## src/rtl/control_recorder_pkg.sv

```systemverilog
// Shared definitions for the control recorder and the playback path:
// FSM encoding and the bit positions of the fields inside an entry.
package control_recorder_pkg;

    typedef enum logic [1:0] {
        IDLE = 2'd0,
        REC  = 2'd1,
        DONE = 2'd2
    } rec_state_t;

    localparam int ENTRY_W  = 8;
    localparam int SW_LSB   = 0;
    localparam int SW_W     = 3;
    localparam int KEY1_BIT = 3;
    localparam int KEY0_BIT = 4;

    // Bits above KEY0_BIT stay zero so playback can treat them as reserved.
    function automatic logic [ENTRY_W-1:0] pack_entry(input logic [SW_W-1:0] sw,
                                                      input logic [1:0]      key);
        logic [ENTRY_W-1:0] e;
        e                 = '0;
        e[SW_LSB +: SW_W] = sw;
        e[KEY1_BIT]       = key[1];
        e[KEY0_BIT]       = key[0];
        return e;
    endfunction

endpackage

```

## src/rtl/recorder_ram.sv

```systemverilog
// DEPTH x 8 entry store: one write port, one registered read port
// (read-before-write on a collision), cleared to zero by reset.
module recorder_ram #(
    parameter int DEPTH = 8,
    parameter int AW    = 3
) (
    input  logic          clk,
    input  logic          rst_n,
    input  logic          we,
    input  logic [AW-1:0] wr_addr,
    input  logic [7:0]    wr_data,
    input  logic [AW-1:0] rd_addr,
    output logic [7:0]    rd_q
);

    logic [7:0] mem [DEPTH];

    always_ff @(posedge clk or negedge rst_n) begin
        if (!rst_n) begin
            for (int i = 0; i < DEPTH; i++) begin
                mem[i] <= '0;
            end
            rd_q <= '0;
        end else begin
            if (we) begin
                mem[wr_addr] <= wr_data;
            end
            rd_q <= mem[rd_addr];
        end
    end

endmodule

```

## src/rtl/control_recorder.sv

```systemverilog
// Records switch/key snapshots on sample_tick into a small RAM for playback.
// Optional RECORD_ON_CHANGE_EN: only store a tick's entry when it differs from the last stored one.
module control_recorder
    import control_recorder_pkg::*;
#(
    parameter int DEPTH = 8,
    parameter int AW    = 3
) (
    input  logic          ADC_CLK_10,
    input  logic          reset_n,
    input  logic          sample_tick,
    input  logic          rec_start,
    input  logic          rec_stop,
    input  logic [2:0]    sw_in,
    input  logic [1:0]    key_in,
    input  logic [AW-1:0] rd_addr,
    output logic [7:0]    rd_data,
    output logic [AW:0]   wr_count,
    output logic          recording,
    output logic          full
);

    localparam logic [AW:0] FULL_CNT = (AW+1)'(DEPTH);
    localparam logic [AW:0] LAST_CNT = (AW+1)'(DEPTH - 1);

    rec_state_t  state_reg, state_next;
    logic        start_prev_reg, stop_prev_reg;
    logic [AW:0] wr_count_reg;
    logic        rd_valid_reg;
    logic [7:0]  ram_q;
    logic [7:0]  entry;
    logic        start_edge, stop_edge;
    logic        changed;
    logic        wr_en;

    assign entry      = pack_entry(sw_in, key_in);
    assign start_edge = rec_start & ~start_prev_reg;
    assign stop_edge  = rec_stop & ~stop_prev_reg;

`ifdef RECORD_ON_CHANGE_EN
    logic [7:0] last_entry_reg;

    always_ff @(posedge ADC_CLK_10 or negedge reset_n) begin
        if (!reset_n) begin
            last_entry_reg <= '0;
        end else if (wr_en) begin
            last_entry_reg <= entry;
        end
    end

    // The count is only zero in REC right after a start, so the first tick always stores.
    assign changed = (wr_count_reg == '0) || (entry != last_entry_reg);
`else
    assign changed = 1'b1;
`endif

    always_ff @(posedge ADC_CLK_10 or negedge reset_n) begin
        if (!reset_n) begin
            state_reg      <= IDLE;
            start_prev_reg <= 1'b0;
            stop_prev_reg  <= 1'b0;
            wr_count_reg   <= '0;
            rd_valid_reg   <= 1'b0;
        end else begin
            state_reg      <= state_next;
            start_prev_reg <= rec_start;
            stop_prev_reg  <= rec_stop;
            if (start_edge) begin
                wr_count_reg <= '0;
            end else if (wr_en) begin
                wr_count_reg <= wr_count_reg + (AW+1)'(1);
            end
            rd_valid_reg <= ({1'b0, rd_addr} < wr_count_reg);
        end
    end

    always_comb begin
        state_next = state_reg;
        if (start_edge) begin
            state_next = REC;
        end else if (state_reg == REC) begin
            if (stop_edge || (wr_en && wr_count_reg == LAST_CNT)) begin
                state_next = DONE;
            end
        end
    end

    // Start and stop edges both suppress a coincident tick's write.
    always_comb begin
        recording = (state_reg == REC);
        wr_en     = (state_reg == REC) && sample_tick && !start_edge && !stop_edge && changed;
    end

    recorder_ram #(
        .DEPTH (DEPTH),
        .AW    (AW)
    ) u_ram (
        .clk     (ADC_CLK_10),
        .rst_n   (reset_n),
        .we      (wr_en),
        .wr_addr (wr_count_reg[AW-1:0]),
        .wr_data (entry),
        .rd_addr (rd_addr),
        .rd_q    (ram_q)
    );

    assign rd_data  = rd_valid_reg ? ram_q : 8'h00;
    assign wr_count = wr_count_reg;
    assign full     = (wr_count_reg == FULL_CNT);

endmodule

```

## config.mk

```make
export PLATFORM = asap7
export DESIGN_NAME = control_recorder
export DESIGN_NICKNAME = d
export VERILOG_FILES = /design/src/rtl/control_recorder_pkg.sv /design/src/rtl/recorder_ram.sv /design/src/rtl/control_recorder.sv
export SDC_FILE = /design/constraint.sdc
export NUM_CORES = 1
export LEC_CHECK = 0
export BUFFER_PORTS_ARGS = -buffer_cell BUFx2_ASAP7_75t_R
export CORE_MARGIN = 1.2
export CORE_UTILIZATION = 32
export CORNER = BC
export CTS_BUF_LIST = BUFx4_ASAP7_75t_R
export DETAILED_ROUTE_END_ITERATION = 6
export HOLD_SLACK_MARGIN = 6.0
export SLEW_MARGIN = 20
export SYNTH_ARGS = -nofsm -noshare
export SYNTH_HDL_FRONTEND = slang
export SYNTH_SLANG_ARGS = --single-unit
```

## constraint.sdc

```tcl
# times in ps, capacitances in fF
create_clock -name ADC_CLK_10 -period 340 [get_ports ADC_CLK_10]
set_clock_uncertainty 20 [all_clocks]
set_input_delay 68 -clock ADC_CLK_10 [delete_from_list [all_inputs] [get_ports ADC_CLK_10]]
set_output_delay 68 -clock ADC_CLK_10 [all_outputs]
set_load 5 [all_outputs]
```

==> impl_metrics.ini, run 1 <==
[setup_path]
path_class = reg2out
cp_data_arrival_time_ps = 194
end_kind = output pin
worstSetupStartpointType = register
r2r_setup_slack_ps = 112
cp.required_ps = 252
cp_max_fo = 12

[synthesis]
synth_top_area_cell = DFFASRHQNx1
synth_area_sq_um = 43.0
synthAdderAreaFrac = 0.00611
synth_comb_area_leader = simple AND/OR/NAND/NOR gates
synth-compound-area-share = 0.197
yosysSeqAreaShare = 0.476
ys_seq_elements = 54
netlist_instances = 308
post_synth_num_cell_types = 29
yosys_warnings = 1
synthXorXnorAreaFrac = 0.00373
synth.area.top_cells = DFFASRHQNx1, AND4x1, AO21x1
yosysTopAreaCellShare = 0.476
synth-simple-area-share = 0.227
synth.avg_cell_area_sq_um = 0.140

[timing]
setup_slack_ps = 57.6
finalMaxSlewViolations = 0
worstMarginPinSlew_ps = 182
period_needed_ps = 282
tns_ps = 0
grt_setup_unrepaired = false
finalSetupViolCount = 0
hold_viol = 0
slew_headroom = 0.432
timing.final.crit_share = 0.830
max_freq_ghz = 3.54

[power_and_ir_drop]
ir_drop_v = 0.00318
p_leak_nw = 22.7
total_power_uw = 637
p_per_area_nw_per_um2 = 13200

[layout]
area_delta_synth_final_pct = 12.6
seq_area_sq_um = 20.5
final_cells = 456
final_cell_mix = DFFASRHQNx1, TIEHIx1, INVx1
multi_input_comb_area_sq_um = 18.7
utilization = 0.371
fill_cells = 646
largest_reg_flops = 40
final_nets = 386
layout-drive-gt1-share = 0.266
n_antenna_cell = 0

[clock_tree]
cts-root-buf = BUFx4
clkSinkCount = 54
clkTransAtPathRegs_ps = 22
clock_path_buffers = 2
postCtsSetupBuffers = 0
cts_tree = done
ctsResizeCount = 0
cts_htree_levels = 2
clock_latency_ps = 44
cts_made_buffers = 5

[flow_run]
cap_viol_max_count = 0

[placement]
place_hpwl_um = 629
gp_congestion = 0.530
port_buffers = 23
place_ws_ps = 87.8
dp_cells = 448

[route]
ant_nets = 0
viasPerCell = 6.63
drc = 0
vias = 3025
drt-initial-drc-count = 67
wl_per_cell_um = 1.96
drt_wl_total_um = 896
dr.pass1.iters = 3

[global_routing]
grt_usage = 0.0569
grt_pass1_wl_um = 1430
grt.overflow.total = 0
grt_pass1_vias = 2762
grt_start_max_net_pins = 55

[die]
io_pins = 27
die_area_sq_um = 196
initial_core_util = 0.329
core_sq_um = 130
die_height_um = 14.0
die_w_um = 14.0
rows = 42

[min_path]
hp-class = in2reg

[run_status]
status = finished, final reports clean
repair_timing:
action                     in CTS  in global routing
hold endpoints to repair        2                  0
hold buffers                    2                  0
setup endpoints to repair       0                  0
report_power, final:
group | internal [mW] | switching (mW)
Sequential | 0.270 | 0.0410
Combinational | 0.103 | 0.117
Clock | 0.0368 | 0.0705
cell families (layout without fill, tap and decap cells):
group                    after synthesis  in the layout
other                                  2             57
flip-flops                            54             54
XOR/XNOR                               1              1
adder cells (fa/ha/maj)                2              2
buffers and inverters                 65             74
AO/OA/AOI/OAI                         82             82
AND/OR/NAND/NOR                      102            102
area by class of cell:
class / count / area share
sequential: 54 / 0.423
tap: 84 / 0.0506
multi-input combinational: 187 / 0.386
timing repair buffer: 25 / 0.0377
inverter: 43 / 0.0398
tie: 57 / 0.0515
clock inverter: 1 / 0.00121
clock buffer: 5 / 0.0105
worst paths after layout:
check                         startpoint  cells past startpoint            end
hold / removal                  rec_stop                      2  stop_prev_reg
setup reg to reg           stop_prev_reg                      4  u_ram.mem[24]
hold reg to reg             u_ram.mem[8]                      1   u_ram.mem[8]
max in group asynchronous        reset_n                      1  u_ram.mem[52]
setup / recovery             wr_count[2]                      3           full
min in group asynchronous        reset_n                      1    wr_count[3]
Yosys cell counts:
master       count
AND5x1           1
AOI21x1         11
OR4x2            5
BUFx2           15
OA211x2         16
TIEHIx1          1
XNOR2x2          1
AND2x4           1
AO21x1          22
OR2x2            1
INVx2            3
AND3x1          17
OR4x1            2
OR3x4            1
OR3x1           10
AND2x2           7
MAJx2            2
TIELOx1          1
OA21x2          12
AO21x2          18
AND4x1          22
NOR2x1          12
OAI21x1          3
AND5x2           1
DFFASRHQNx1     54
BUFx6f           2
NAND2x1         22
BUFx3            5
INVx1           40
worst max-delay path: stages, from the launching register on:
cell         delay (ps)
DFFASRHQNx1          70
AND2x2               37
AND3x1               22
BUFx2                20
layer usage:
layer | routed length, um | global-route usage | vias to the layer above
M7 | 0 | 0 | -
M2 | 364 | 0.135 | 1731
M6 | 0 | 0 | 0
M1 | - | - | 1119
M3 | 455 | 0.117 | 159
M4 | 59 | 0.0134 | 16
M5 | 16 | 0.0106 | 0
through the flow:
step,hold WS (ps),area (sq um)
global route,13.5,48.4
detailed placement,19.4,47.7
floorplan,18.1,45.4
global placement,19.4,47.7
finish,14.9,48.4
CTS,14.3,48.4
Note: power is estimated with default switching activity, not from simulation.
==> inputs of run 2 (changes only) <==
==> constraint.sdc (replaced) <==
# times in ps, capacitances in fF
create_clock -name ADC_CLK_10 -period 260 [get_ports ADC_CLK_10]
set_clock_uncertainty 20 [all_clocks]
set_input_delay 52 -clock ADC_CLK_10 [delete_from_list [all_inputs] [get_ports ADC_CLK_10]]
set_output_delay 52 -clock ADC_CLK_10 [all_outputs]
set_load 5 [all_outputs]
==> impl_metrics.ini, run 2 (same netlist as run 1, synthesis figures left out) <==
[run_status]
status = finished, final reports clean

[clock_tree]
clkTransAtPathRegs_ps = 24
cts_htree_levels = 2
cts_made_buffers = 5
cts_hold_buffers = 6
ctsResizeCount = 0
clkSinkCount = 54
clock_path_buffers = 2
cts_tree = done
clock_latency_ps = 44
postCtsSetupBuffers = 0
cts-root-buf = BUFx4

[power_and_ir_drop]
ir_drop_v = 0.00371
power_frac_comb = 0.350
power_frac_seq = 0.472
p_switching_uw = 312
p_per_area_nw_per_um2 = 17300
pwr-share-clk = 0.178
p_leak_nw = 23.6
p_sw_frac = 0.365
intPower_uw = 542

[timing]
finalSetupViolCount = 0
slew_headroom = 0.750
max_freq_ghz = 4.19
worstMarginPinSlew_ps = 80.1
timing.final.crit_share = 0.917
grt_setup_unrepaired = false
hold_viol = 0
tns_ps = 0
fin_hold_ws_ps = 7.41
setup_slack_ps = 21.6
finalMaxSlewViolations = 0
period_needed_ps = 238

[die]
initial_core_util = 0.329
io_pins = 27
core_sq_um = 130
die_height_um = 14.0
die_w_um = 14.0
rows = 42
die_area_sq_um = 196

[min_path]
hp-class = in2reg

[placement]
port_buffers = 23
gp_congestion = 0.542
place_hpwl_um = 687
place_ws_ps = 48.1

[layout]
n_antenna_cell = 0
fill_cells = 650
layout-drive-gt1-share = 0.289
final_nets = 396
area_delta_synth_final_pct = 15.1
final_cell_mix = DFFASRHQNx1, TIEHIx1, INVx1
largest_reg_flops = 40

[global_routing]
grt_pass1_vias = 2790
grt.overflow.total = 0
grt_usage = 0.0595
grt_start_max_net_pins = 33
grt_pass1_wl_um = 1490

[route]
ant_nets = 0
vias = 3102
viasPerCell = 6.63
m2_length_um = 392
wl_per_cell_um = 2.01
drt-initial-drc-count = 60
drt_wl_total_um = 941
wl_m4_um = 76
dr.pass1.iters = 2
routed-wl-m3_um = 456
drc = 0

[setup_path]
path_class = reg2out
cp_data_arrival_time_ps = 166
cp_max_fo = 4
cp.required_ps = 188
end_kind = output pin
worstSetupStartpointType = register

[flow_run]
cap_viol_max_count = 0
## run 2: changes by cell type in the layout (fill, tap and decap cells not counted), sizes merged
cell,before,now
BUF,30,40
INV,44,46
## run 2: critical path, stage by stage, from the launching register on
cell and delay, ps:
DFFASRHQNx1 58, INVx1 20, AND3x1 22, BUFx2 20
## run 2: stage by stage
step                instances  power, mW   util  instance area, sq um
finish                    468      0.854  0.379                  49.4
global route              468      0.881  0.379                  49.4
CTS                       468      0.856  0.379                  49.4
detailed placement        454      0.708  0.370                  48.3
global placement          454      0.706  0.370                  48.3
floorplan                 363      0.669      -                  45.4
## run 2: path summary, 6_finish.rpt
| path | startpoint | endpoint | slack [ps] | cells past startpoint |
|---|---|---|---|---|
| min in group asynchronous | reset_n | state_reg[1] | 8 | 2 |
| setup / recovery | wr_count[3] | full | 22 | 3 |
| setup reg to reg | wr_count[0] | u_ram.mem[19] | 47 | 4 |
| hold reg to reg | u_ram.mem[56] | u_ram.mem[56] | 20 | 1 |
| max in group asynchronous | reset_n | u_ram.mem[52] | 155 | 3 |
| hold / removal | rd_addr[2] | u_ram.rd_q[4] | 7 | 2 |
## run 2: cell type report
type / instances / area [sq um] / share of cell area
clock buffer: 5 / 0.510 / 0.0103
timing repair buffer: 35 / 2.76 / 0.0557
tie: 57 / 2.49 / 0.0504
clock inverter: 3 / 0.175 / 0.00354
multi-input combinational: 187 / 18.7 / 0.377
sequential: 54 / 20.5 / 0.414
inverter: 43 / 1.92 / 0.0389
tap: 84 / 2.45 / 0.0495
## run 2: power by group through the flow
stage / combinational, mW / clock, mW / sequential (mW)
after floorplan: 0.270 / 0 / 0.399
after detailed placement: 0.296 / 0 / 0.412
after global placement: 0.294 / 0 / 0.412
after global routing: 0.313 / 0.160 / 0.408
after CTS: 0.299 / 0.153 / 0.404
final: 0.299 / 0.152 / 0.403
## run 2: routing by layer
metal	global-route usage	up-vias	part of all wire
M5	0.0113	0	0.017
M4	0.0138	16	0.081
M2	0.145	1776	0.42
M7	0	-	0
M3	0.119	169	0.48
M1	-	1141	-
M6	0	0	0
